File: config.mk
export PLATFORM = asap7
export DESIGN_NAME = fwd_hazard_unit
export DESIGN_NICKNAME = d
export VERILOG_FILES = /design/src/rtl/fwd_pkg.sv /design/src/rtl/fwd_operand_sel.sv /design/src/rtl/fwd_hazard_unit.sv
export SDC_FILE = /design/constraint.sdc
export NUM_CORES = 1
export LEC_CHECK = 0
export ABC_AREA = 1
export CORE_MARGIN = 1
export CORE_UTILIZATION = 65
export CORNER = BC
export DETAILED_ROUTE_END_ITERATION = 7
export DONT_BUFFER_PORTS = 1
export PLACE_DENSITY_LB_ADDON = 0.1
export SLEW_MARGIN = 20
export SYNTH_ARGS = -nofsm -noshare
export SYNTH_HDL_FRONTEND = slang
export SYNTH_SLANG_ARGS = --single-unit
File: constraint.sdc
# times in ps, capacitances in fF
create_clock -name clk_i -period 420 [get_ports clk_i]
set_input_delay 126 -clock clk_i [delete_from_list [all_inputs] [get_ports clk_i]]
set_output_delay 126 -clock clk_i [all_outputs]
set_load 0.5 [all_outputs]
File: src/rtl/fwd_pkg.sv
// Shared types and constants for the EX-stage forwarding / hazard unit.
//   slot_t  : one entry of the in-flight result history (valid, rd, is_load, data)
//   SEL_*   : per-source operand-select codes reported on src_sel_o
// The slot struct is sized by FWD_XLEN / FWD_REG_AW; the top-level XLEN and
// REG_AW parameters default to these, so a wider datapath changes them here.
package fwd_pkg;

    localparam int FWD_XLEN   = 32;
    localparam int FWD_REG_AW = 5;

    localparam logic [1:0] SEL_RF  = 2'b00;  // register file read data
    localparam logic [1:0] SEL_OLD = 2'b01;  // an older history slot (index >= 1)
    localparam logic [1:0] SEL_S0  = 2'b10;  // slot 0 (EX/MEM) ALU result
    localparam logic [1:0] SEL_IMM = 2'b11;  // immediate

    typedef struct packed {
        logic                  valid;
        logic [FWD_REG_AW-1:0] rd;
        logic                  is_load;
        logic [FWD_XLEN-1:0]   data;
    } slot_t;

endpackage

File: src/rtl/fwd_operand_sel.sv
// Combinational operand resolution for one EX source.
// Ports:
//   src_idx / src_rf        source register index and its register-file data
//   use_imm / imm           immediate select and value
//   slot_valid/rd/data      flattened history, slot 0 = youngest (EX/MEM)
//   slot0_is_load           slot 0 holds a load whose data is not yet available
//   src_data / src_sel      resolved operand and where it came from
//   stall                   this source needs the load still in slot 0
module fwd_operand_sel
    import fwd_pkg::*;
#(
    parameter int XLEN   = 32,
    parameter int REG_AW = 5,
    parameter int DEPTH  = 2
) (
    input  logic [REG_AW-1:0]       src_idx,
    input  logic [XLEN-1:0]         src_rf,
    input  logic                    use_imm,
    input  logic [XLEN-1:0]         imm,
    input  logic [DEPTH-1:0]        slot_valid,
    input  logic [DEPTH*REG_AW-1:0] slot_rd,
    input  logic                    slot0_is_load,
    input  logic [DEPTH*XLEN-1:0]   slot_data,
    output logic [XLEN-1:0]         src_data,
    output logic [1:0]              src_sel,
    output logic                    stall
);

    logic [DEPTH-1:0] hit;
    logic             old_hit;
    logic [XLEN-1:0]  old_data;

    // r0 is hardwired zero, so a zero index can never match a slot.
    generate
        for (genvar gi = 0; gi < DEPTH; gi++) begin : g_hit
            assign hit[gi] = slot_valid[gi]
                           && (src_idx != '0)
                           && (slot_rd[gi*REG_AW +: REG_AW] == src_idx);
        end
    endgenerate

    // Scan oldest to youngest so the lowest matching index >= 1 is kept.
    always_comb begin
        old_hit  = 1'b0;
        old_data = '0;
        for (int k = DEPTH - 1; k >= 1; k--) begin
            if (hit[k]) begin
                old_hit  = 1'b1;
                old_data = slot_data[k*XLEN +: XLEN];
            end
        end
    end

    always_comb begin
        src_data = src_rf;
        src_sel  = SEL_RF;
        stall    = 1'b0;
        if (use_imm) begin
            src_data = imm;
            src_sel  = SEL_IMM;
        end else if (hit[0] && slot0_is_load) begin
            // Load data only exists at the end of MEM: stall rather than
            // fall back to an older (stale) slot. Operand is don't-care.
            stall = 1'b1;
        end else if (hit[0]) begin
            src_data = slot_data[XLEN-1:0];
            src_sel  = SEL_S0;
        end else if (old_hit) begin
            src_data = old_data;
            src_sel  = SEL_OLD;
        end
    end

endmodule

File: src/rtl/fwd_hazard_unit.sv
// Depth-generic forwarding and load-use hazard unit for the EX stage.
// Keeps a shift history of in-flight results and resolves NSRC operands
// from it, from the register file, or from an immediate.
// Ports:
//   clk_i, rst_i (synchronous, active-low)
//   hold_i            freeze the history
//   flush_i           squash the EX instruction (it enters as a bubble)
//   ex_*              EX instruction: valid, writes, is load, rd, ALU result
//   mem_load_data_i   load data for the slot 0 instruction
//   src_*_i           per-source index, RF data, immediate select, immediate
//   src_data_o/src_sel_o  resolved operand and its source code per source
//   stall_o           load-use stall request
module fwd_hazard_unit
    import fwd_pkg::*;
#(
    parameter int XLEN   = FWD_XLEN,
    parameter int REG_AW = FWD_REG_AW,
    parameter int DEPTH  = 2,
    parameter int NSRC   = 2
) (
    input  logic                   clk_i,
    input  logic                   rst_i,
    input  logic                   hold_i,
    input  logic                   flush_i,
    input  logic                   ex_valid_i,
    input  logic                   ex_we_i,
    input  logic                   ex_is_load_i,
    input  logic [REG_AW-1:0]      ex_rd_i,
    input  logic [XLEN-1:0]        ex_result_i,
    input  logic [XLEN-1:0]        mem_load_data_i,
    input  logic [NSRC*REG_AW-1:0] src_idx_i,
    input  logic [NSRC*XLEN-1:0]   src_rf_i,
    input  logic [NSRC-1:0]        src_use_imm_i,
    input  logic [NSRC*XLEN-1:0]   src_imm_i,
    output logic [NSRC*XLEN-1:0]   src_data_o,
    output logic [NSRC*2-1:0]      src_sel_o,
    output logic                   stall_o
);

    slot_t slot_reg  [DEPTH];
    slot_t slot_next [DEPTH];

    logic [DEPTH-1:0]        slot_valid;
    logic [DEPTH*REG_AW-1:0] slot_rd;
    logic [DEPTH*XLEN-1:0]   slot_data;
    logic [NSRC-1:0]         stall_vec;

    always_comb begin
        for (int k = 0; k < DEPTH; k++) begin
            slot_next[k] = slot_reg[k];
        end
        if (!hold_i) begin
            // A stalled or flushed EX instruction enters as a bubble; on a
            // stall the pipeline re-presents it next cycle.
            slot_next[0].valid   = ex_valid_i & ex_we_i & ~stall_o & ~flush_i;
            slot_next[0].rd      = ex_rd_i;
            slot_next[0].is_load = ex_is_load_i;
            slot_next[0].data    = ex_result_i;
            // Leaving MEM, a load swaps its address for the loaded value.
            slot_next[1] = slot_reg[0];
            if (slot_reg[0].is_load) begin
                slot_next[1].data = mem_load_data_i;
            end
            for (int k = 2; k < DEPTH; k++) begin
                slot_next[k] = slot_reg[k-1];
            end
        end
    end

    always_ff @(posedge clk_i) begin
        if (!rst_i) begin
            for (int k = 0; k < DEPTH; k++) begin
                slot_reg[k] <= '0;
            end
        end else begin
            for (int k = 0; k < DEPTH; k++) begin
                slot_reg[k] <= slot_next[k];
            end
        end
    end

    generate
        for (genvar gi = 0; gi < DEPTH; gi++) begin : g_flat
            assign slot_valid[gi]                 = slot_reg[gi].valid;
            assign slot_rd[gi*REG_AW +: REG_AW]   = slot_reg[gi].rd;
            assign slot_data[gi*XLEN +: XLEN]     = slot_reg[gi].data;
        end

        for (genvar gi = 0; gi < NSRC; gi++) begin : g_src
            fwd_operand_sel #(
                .XLEN   (XLEN),
                .REG_AW (REG_AW),
                .DEPTH  (DEPTH)
            ) u_sel (
                .src_idx       (src_idx_i[gi*REG_AW +: REG_AW]),
                .src_rf        (src_rf_i[gi*XLEN +: XLEN]),
                .use_imm       (src_use_imm_i[gi]),
                .imm           (src_imm_i[gi*XLEN +: XLEN]),
                .slot_valid    (slot_valid),
                .slot_rd       (slot_rd),
                .slot0_is_load (slot_reg[0].is_load),
                .slot_data     (slot_data),
                .src_data      (src_data_o[gi*XLEN +: XLEN]),
                .src_sel       (src_sel_o[gi*2 +: 2]),
                .stall         (stall_vec[gi])
            );
        end
    endgenerate

    assign stall_o = |stall_vec;

endmodule

==> results of run 1 <==
-- cells in the mapped netlist --
cell,instances
BUFx3,18
XNOR2x2,5
NAND3x2,1
INVx4,1
AND3x1,18
NAND3x1,20
XOR2x2,6
INVx2,1
AO21x1,88
BUFx5,2
OAI21x1,83
BUFx6f,5
BUFx2,57
OR2x2,1
NOR3x1,1
NOR2x1,147
XNOR2x1,3
NAND2x1,80
BUFx12f,3
INVx3,2
AND2x2,27
AND2x4,2
OA21x2,35
BUFx4f,1
AOI21x1,166
NOR2x2,4
AND4x1,2
OA211x2,54
NAND2x2,2
INVx1,60
DFFHQNx1,77
-- worst paths after layout --
path | to | slack (ps) | depth (start not counted)
min | slot_reg[0][75]$_SDFFE_PN0N_ | 42 | 1
min reg2reg | slot_reg[0][75]$_SDFFE_PN0N_ | 42 | 1
max | src_data_o[31] | 18 | 10
max reg2reg | slot_reg[0][57]$_SDFFE_PN0N_ | 222 | 5
-- layout make-up --
| class | count | share of cell area, % |
|---|---|---|
| clock buffer | 13 | 1.935 |
| clock inverter | 1 | 0.06581 |
| inverter | 64 | 2.645 |
| multi-input combinational | 745 | 70.24 |
| sequential | 77 | 20.27 |
| tap | 96 | 2.527 |
| timing repair buffer | 24 | 2.316 |
-- where the power goes --
group          total [mW]  switching (mW)  internal, mW  leakage (nW)
sequential          0.319          0.0227         0.296          12.4
clock               0.238           0.101         0.137          1.96
combinational       0.203           0.108        0.0950          50.3
total               0.759           0.231         0.528          64.7
-- cell families after synthesis --
| family | after synthesis | share of synthesized area (%) |
|---|---|---|
| AOI/OAI and AO/OA | 426 | 42.08 |
| xor gates and xnor gates | 14 | 2.066 |
| buffers and inverters | 150 | 9.489 |
| DFF | 77 | 20.27 |
| and+or+nand+nor | 305 | 26.10 |
-- metal layers --
| layer | vias to the layer above | wire, microns | part of all wire [%] |
|---|---|---|---|
| M4 | 192 | 493 | 18 |
| M2 | 4408 | 893 | 32 |
| M1 | 3185 | - | - |
| M3 | 780 | 1180 | 42 |
| M7 | - | 1 | 0.036 |
| M6 | 2 | 2 | 0.072 |
| M5 | 2 | 215 | 7.7 |
-- cells in the final DEF, fill, tap and decap left out, types with 3 or more instances in the layout --
| cell type | count |
|---|---|
| INVx3 | 3 |
| XOR2x2 | 6 |
| AO21x1 | 88 |
| NOR2x1 | 147 |
| INVx1 | 59 |
| AND2x2 | 27 |
| AND3x1 | 18 |
| OAI21x1 | 83 |
| BUFx4 | 9 |
| OA211x2 | 54 |
| NOR2x2 | 4 |
| XNOR2x1 | 3 |
| NAND3x1 | 20 |
| BUFx3 | 16 |
| BUFx6f | 8 |
| OA21x2 | 35 |
| AOI21x1 | 166 |
| NAND2x1 | 80 |
| XNOR2x2 | 5 |
| DFFHQNx1 | 77 |
-- through the flow --
| step | utilization (%) | hold slack [ps] |
|---|---|---|
| final | 65.68 | 42.50 |
| after CTS | 65.68 | 42.89 |
| after detailed placement | 64.37 | 43.89 |
| after floorplan | - | 41.18 |
| after global placement | 64.37 | 42.84 |
| after global routing | 65.68 | 44.00 |
==> impl_metrics.py, run 1 <==
metrics = {
    "status": {
        "outcome": "completed",
    },
    "place": {
        "post-place-cells": 1006,
        "dpl_worst_slack_ps": 19.71,
        "routabilityCongestion": 0.6044,
        "io_buffers": 0,
        "placed_area_sq_um": 108.6,
        "place_hpwl_microns": 2223,
    },
    "drt": {
        "drt-wirelength-per-cell_microns": 2.731,
        "final_antenna_net_count": 0,
        "drc": 0,
        "wl_microns": 2786,
        "viasPerCell": 8.401,
        "num_vias": 8569,
        "dr.first_iter.drc_count": 123,
        "dr.pass1.iters": 4,
    },
    "cells_and_area": {
        "antennaDiodeCount": 0,
        "fillers": 898,
        "final_cells": 1020,
        "final_nets": 1137,
        "seqCellArea_sq_um": 22.45,
        "syn_to_final_growth_pct": 0,
        "stdcell_area_sq_um": 110.8,
        "largest_reg_flops": 77,
        "drive_above_1_share_pct": 19.48,
        "multi_input_area_sq_um": 77.81,
    },
    "sta": {
        "slew_violations": 0,
        "setup_ws_ps": 17.60,
        "period_share_pct": 95.81,
        "tightest_slew_ps": 197.6,
        "period_needed_ps": 402.4,
        "fin_worst_skew_ps": 3.459,
        "hold_viol_final": 0,
        "grt_setup_unrepaired": "false",
        "final-setup-viol-count": 0,
        "tns_ps": 0,
        "slew_headroom_pct": 38.24,
        "fmax_mhz": 2485,
    },
    "clock_tree": {
        "ctsHtreeMaxLevel": 3,
        "cts-hold-fix-buffers": 0,
        "path_clk_slew_ps": 20,
        "clock_path_buffers": 2,
        "root_buffer": "BUFx4",
        "post_cts_resized": 0,
        "cts_buffers": 9,
        "cts_sinks": 77,
        "clkLatencyLatePin_ps": 48,
        "cts_tree": "built",
        "postCtsSetupBuffers": 0,
    },
    "worst_setup_path": {
        "cp-startpoint": "src_idx_i[0]",
        "path_max_fanout": 15,
        "rr_startpoint": "slot_reg[0][32]$_SDFFE_PN0N_",
        "path_class": "input pin to primary output",
        "crit_buf_inv": 3,
        "arrival_ps": 276,
        "critical_path_required_ps": 294,
        "crit_family": "buffers and inverters",
        "cp_slowest_cell": "BUFx6f",
        "path_cells": "XNOR2x1 > NOR2x1 > INVx1 > NOR2x2 > BUFx6f > INVx4 > OAI21x1 > AOI21x1 > OAI21x1 > NAND2x1",
        "startpoint_type": "input pin",
        "setup.worst_path.end_class": "primary output",
        "cp_common_cell": "OAI21x1",
        "slowest_delay_ps": 25,
    },
    "floorplan": {
        "core-area_sq_um": 168.7,
        "std_cell_rows": 48,
        "num_io_pins": 285,
        "start_util_pct": 65.68,
        "dieArea_sq_um": 226.6,
        "die_x_microns": 15.05,
        "die_y_microns": 15.05,
    },
    "job": {
        "maxCapViolations": 0,
    },
    "yosys": {
        "synth_area_sq_um": 110.8,
        "synth_seq_cells": 77,
        "ys_seq_area_share_pct": 20.27,
        "synthTopCellsByArea": "DFFHQNx1 20%, AOI21x1 17%, NOR2x1 12%",
        "synth_top_cell_by_area": "DFFHQNx1",
        "synth_cell_types": 31,
        "avgSynthCellArea_sq_um": 0.1140,
        "synth_cells": 972,
        "synth_fp_nets": 1188,
        "synth_top_area_share_pct": 20.27,
        "yosysWarnings": 1,
    },
    "min_path": {
        "hold_path.startpoint": "slot_reg[0][36]$_SDFFE_PN0N_",
        "hold_path_class": "flop to flop",
    },
    "grt": {
        "grtUsagem2_pct": 30.98,
        "grtUsageTotal_pct": 14.76,
        "grt_max_degree": 133,
        "grt_pass1_vias": 8052,
        "gr-usage-m4_pct": 9.361,
        "grt_pass1_wl_microns": 4256,
        "overflow": 0,
        "grt_use_m3_pct": 25.97,
        "top_usage_layer": "M2",
    },
    "pwr": {
        "p_leak_nw": 64.68,
        "power.total_uw": 759.1,
        "max-vdd-ir-drop_uv": 2663,
        "power.density_nw_per_um2": 6853,
    },
}
(Power assumes the default switching activity.)
==> run 2, diff against run 1 <==
PLACE_DENSITY = 0.8   (was not set)
PLACE_DENSITY_LB_ADDON = not set   (was 0.1)
==> impl_metrics.py, run 2 (same netlist as run 1, synthesis figures left out) <==
metrics = {
    "sta": {
        "timing.hold.ws_ps": 42.70,
        "slew_violations": 0,
        "fmax_mhz": 2422,
        "tightest_slew_ps": 157.1,
        "fin_worst_skew_ps": 3.217,
        "grt_setup_unrepaired": "false",
        "final-setup-viol-count": 0,
        "period_share_pct": 98.32,
        "setup_ws_ps": 7.068,
        "hold_viol_final": 0,
        "slew_headroom_pct": 50.91,
        "period_needed_ps": 412.9,
        "tns_ps": 0,
    },
    "clock_tree": {
        "postCtsSetupBuffers": 0,
        "clock_path_buffers": 2,
        "root_buffer": "BUFx4",
        "cts_tree": "built",
        "path_clk_slew_ps": 20,
        "cts_sinks": 77,
        "cts_buffers": 9,
        "post_cts_resized": 0,
        "cts-hold-fix-buffers": 0,
        "clkLatencyLatePin_ps": 49,
        "ctsHtreeMaxLevel": 3,
    },
    "grt": {
        "grt_max_degree": 133,
        "overflow": 0,
        "grt_pass1_wl_microns": 4198,
        "grt_pass1_vias": 7734,
        "grtUsageTotal_pct": 14.63,
    },
    "cells_and_area": {
        "fin_util_pct": 66.13,
        "drive_above_1_share_pct": 19.57,
        "final_common_cell": "AOI21x1",
        "stdcell_area_sq_um": 111.5,
        "largest_reg_flops": 77,
        "seqCellArea_sq_um": 22.45,
        "fillers": 973,
        "final_nets": 1136,
        "syn_to_final_growth_pct": 0.6842,
        "antennaDiodeCount": 0,
        "multi_input_area_sq_um": 77.81,
        "final_cell_mix": "166 x AOI21x1, 147 x NOR2x1, 88 x AO21x1, 83 x OAI21x1, 80 x NAND2x1",
    },
    "job": {
        "maxCapViolations": 0,
    },
    "worst_setup_path": {
        "startpoint_type": "input pin",
        "cp-endpoint": "src_data_o[9]",
        "path_class": "input pin to primary output",
        "arrival_ps": 287,
        "setup.worst_path.end_class": "primary output",
        "reg2reg_to": "slot_reg[0][48]$_SDFFE_PN0N_",
        "path_max_fanout": 35,
        "reg2reg_slack_ps": 211,
        "r2r_cells": 5,
        "critical_path_required_ps": 294,
        "rr_startpoint": "slot_reg[0][32]$_SDFFE_PN0N_",
        "cp-startpoint": "src_idx_i[0]",
    },
    "place": {
        "io_buffers": 0,
        "placed_area_sq_um": 108.7,
        "place_hpwl_microns": 2118,
        "routabilityCongestion": 0.6243,
        "dpl_worst_slack_ps": 15.98,
    },
    "min_path": {
        "whs_path_depth": 1,
        "hold_path_class": "flop to flop",
    },
    "floorplan": {
        "core-area_sq_um": 168.7,
        "start_util_pct": 65.68,
        "die_x_microns": 15.05,
        "num_io_pins": 285,
        "std_cell_rows": 48,
        "die_y_microns": 15.05,
        "dieArea_sq_um": 226.6,
    },
    "pwr": {
        "swShare_pct": 29.18,
        "power_frac_seq_pct": 39.0,
        "intPower_uw": 577.1,
        "max-vdd-ir-drop_uv": 2665,
        "power_frac_comb_pct": 25.0,
        "p_leak_nw": 65.36,
        "p_switching_uw": 237.8,
        "clockPowerShare_pct": 36.0,
        "power.density_nw_per_um2": 7306,
    },
    "drt": {
        "drt-wirelength-per-cell_microns": 2.692,
        "num_vias": 8375,
        "wl_microns": 2749,
        "dr.first_iter.drc_count": 167,
        "dr.pass1.iters": 6,
        "drc": 0,
        "viasPerCell": 8.203,
        "final_antenna_net_count": 0,
    },
    "status": {
        "outcome": "completed",
    },
}
==> run 2: changes by cell type in the layout (fill, tap and decap cells not counted), sizes merged <==
cell | before | now
BUF | 37 | 38
==> run 2: metal layers <==
| metal | global-route usage, % | wire, microns | vias to the layer above |
|---|---|---|---|
| M7 | 0 | 0 | - |
| M6 | 0 | 0 | 0 |
| M5 | 6.377 | 198 | 0 |
| M4 | 8.509 | 486 | 184 |
| M3 | 25.02 | 1136 | 687 |
| M2 | 32.58 | 927 | 4319 |
| M1 | - | - | 3185 |
==> run 2: layout make-up <==
type	count	share of cell area [%]
clock buffer	15	2.523
clock inverter	1	0.06536
inverter	64	2.627
multi-input combinational	745	69.76
sequential	77	20.13
tap	96	2.510
timing repair buffer	23	2.379
==> run 2: worst min-delay path by stage <==
stage / to / start
after floorplan: slot_reg[0][75]$_SDFFE_PN0N_ / slot_reg[0][36]$_SDFFE_PN0N_
after global placement: slot_reg[0][75]$_SDFFE_PN0N_ / slot_reg[0][36]$_SDFFE_PN0N_
after detailed placement: slot_reg[0][75]$_SDFFE_PN0N_ / slot_reg[0][36]$_SDFFE_PN0N_
after CTS: slot_reg[0][75]$_SDFFE_PN0N_ / slot_reg[0][36]$_SDFFE_PN0N_
after global routing: slot_reg[0][75]$_SDFFE_PN0N_ / slot_reg[0][36]$_SDFFE_PN0N_
final: slot_reg[0][75]$_SDFFE_PN0N_ / slot_reg[0][36]$_SDFFE_PN0N_
==> run 2: power groups by stage <==
stage	clock network, mW	registers, mW	logic, mW
final	0.293	0.318	0.204
after global routing	0.302	0.319	0.213
after CTS	0.294	0.318	0.203
after detailed placement	0	0.328	0.202
after global placement	0	0.328	0.201
after floorplan	0	0.324	0.207
==> run 2: critical path: stages <==
cell and delay, ps:
XNOR2x1 14, NOR2x1 10, INVx1 11, NOR2x2 20, AND2x4 37, AOI21x1 21, OAI21x1 12, AOI21x1 11
==> run 2: stage by stage <==
step                power [mW]  std cells
floorplan               0.5311        972
global placement        0.5285       1005
detailed placement      0.5303       1005
CTS                     0.8146       1021
global route            0.8334       1021
finish                  0.8149       1021
==> run 3, diff against run 2 <==
CELL_PAD_IN_SITES_DETAIL_PLACEMENT = 0   (was not set)
CELL_PAD_IN_SITES_GLOBAL_PLACEMENT = 1   (was not set)
CORE_UTILIZATION = 25   (was 65)
PLACE_DENSITY = 0.46   (was 0.8)
==> impl_metrics.py, run 3 (same netlist as run 1, synthesis figures left out) <==
metrics = {
    "worst_setup_path": {
        "critical_path_required_ps": 294,
        "cp-startpoint": "src_idx_i[0]",
        "startpoint_type": "input pin",
        "crit_buf_inv": 1,
        "cp_common_cell": "NOR2x1",
        "rr_startpoint": "slot_reg[0][32]$_SDFFE_PN0N_",
        "crit_family": "simple AND/OR/NAND/NOR gates",
        "r2r_cells": 5,
        "cp_slowest_cell": "BUFx3",
        "path_class": "input pin to primary output",
        "setup.worst_path.end_class": "primary output",
        "path_max_fanout": 30,
        "cp.depth": 8,
        "arrival_ps": 284,
        "path_cells": "XNOR2x2 > NOR2x1 > NAND2x1 > NOR2x2 > BUFx3 > AND3x1 > NOR2x1 > AOI21x1",
        "slowest_delay_ps": 35,
    },
    "cells_and_area": {
        "final_nets": 1151,
        "antennaDiodeCount": 0,
        "drive_above_1_share_pct": 21.06,
        "syn_to_final_growth_pct": 2.553,
        "final_common_cell": "AOI21x1",
        "final_cell_mix": "166 x AOI21x1, 147 x NOR2x1, 88 x AO21x1, 83 x OAI21x1, 80 x NAND2x1",
        "seqCellArea_sq_um": 22.45,
        "multi_input_area_sq_um": 77.83,
        "largest_reg_flops": 77,
        "stdcell_area_sq_um": 113.6,
        "fillers": 2068,
    },
    "place": {
        "place_hpwl_microns": 2985,
        "routabilityCongestion": 0.5524,
        "placed_area_sq_um": 112.0,
        "dpl_worst_slack_ps": 14.43,
        "io_buffers": 0,
    },
    "sta": {
        "hold_viol_final": 0,
        "fmax_mhz": 2439,
        "grt_setup_unrepaired": "false",
        "slew_headroom_pct": 13.81,
        "slew_violations": 0,
        "period_share_pct": 97.62,
        "fin_worst_skew_ps": 3.762,
        "period_needed_ps": 410.0,
        "setup_ws_ps": 9.999,
        "timing.hold.ws_ps": 44.40,
        "tightest_slew_ps": 275.8,
        "final-setup-viol-count": 0,
        "tns_ps": 0,
    },
    "job": {
        "maxCapViolations": 0,
    },
    "pwr": {
        "max-vdd-ir-drop_uv": 1432,
        "power.density_nw_per_um2": 6363,
        "p_leak_nw": 66.21,
    },
    "grt": {
        "grt_max_degree": 133,
        "grt_pass1_wl_microns": 5307,
        "grtUsageTotal_pct": 8.530,
        "overflow": 0,
        "grt_pass1_vias": 7969,
    },
    "drt": {
        "wl_microns": 3770,
        "viasPerCell": 7.771,
        "num_vias": 8501,
        "drc": 0,
        "dr.first_iter.drc_count": 104,
        "dr.pass1.iters": 4,
        "final_antenna_net_count": 0,
        "drt-wirelength-per-cell_microns": 3.446,
    },
    "status": {
        "outcome": "completed",
    },
    "min_path": {
        "hold_path.startpoint": "slot_reg[0][36]$_SDFFE_PN0N_",
        "hold_path_class": "flop to flop",
        "whs_path_depth": 1,
    },
    "floorplan": {
        "dieArea_sq_um": 531.3,
        "num_io_pins": 285,
        "start_util_pct": 25.37,
        "core-area_sq_um": 436.7,
        "die_y_microns": 23.05,
        "std_cell_rows": 77,
        "die_x_microns": 23.05,
    },
    "clock_tree": {
        "postCtsSetupBuffers": 0,
        "ctsHtreeMaxLevel": 3,
        "path_clk_slew_ps": 21,
        "cts_tree": "built",
        "root_buffer": "BUFx4",
        "cts_buffers": 9,
        "cts-hold-fix-buffers": 0,
        "cts_sinks": 77,
        "clkLatencyLatePin_ps": 52,
        "clock_path_buffers": 2,
        "post_cts_resized": 0,
    },
}
## run 3: worst paths after layout
check,endpoint,slack (ps)
setup / recovery,src_data_o[9],10
hold / removal,slot_reg[0][75]$_SDFFE_PN0N_,44
setup reg to reg,slot_reg[0][62]$_SDFFE_PN0N_,207
hold reg to reg,slot_reg[0][75]$_SDFFE_PN0N_,44
## run 3: per-layer routing
metal  wire length [microns]  track usage [%]
M5                       336            5.099
M2                      1562            19.31
M4                       369            4.106
M6                         0                0
M3                      1500            14.04
M7                         0                0
## run 3: area by class of cell
type                    count  area share (%)
inverters                  64           2.592
repair buffers             38           3.747
well taps                 154           3.953
clock inverters             3          0.1925
flip-flops and latches     77           19.76
multi-input cells         745           68.51
clock buffers              13           1.245
## run 3: where the power goes
part           internal [mW]  switching [mW]
combinational         0.0990           0.110
sequential             0.296          0.0227
clock                 0.0825           0.113
total                  0.477           0.246
## run 3: through the flow
| step | total power, mW | util [%] | instances |
|---|---|---|---|
| global route | 0.7516 | 26.01 | 1094 |
| global placement | 0.5374 | 25.64 | 1078 |
| CTS | 0.7307 | 26.01 | 1094 |
| finish | 0.7229 | 26.01 | 1094 |
| detailed placement | 0.5378 | 25.64 | 1078 |
| floorplan | 0.5311 | - | 972 |
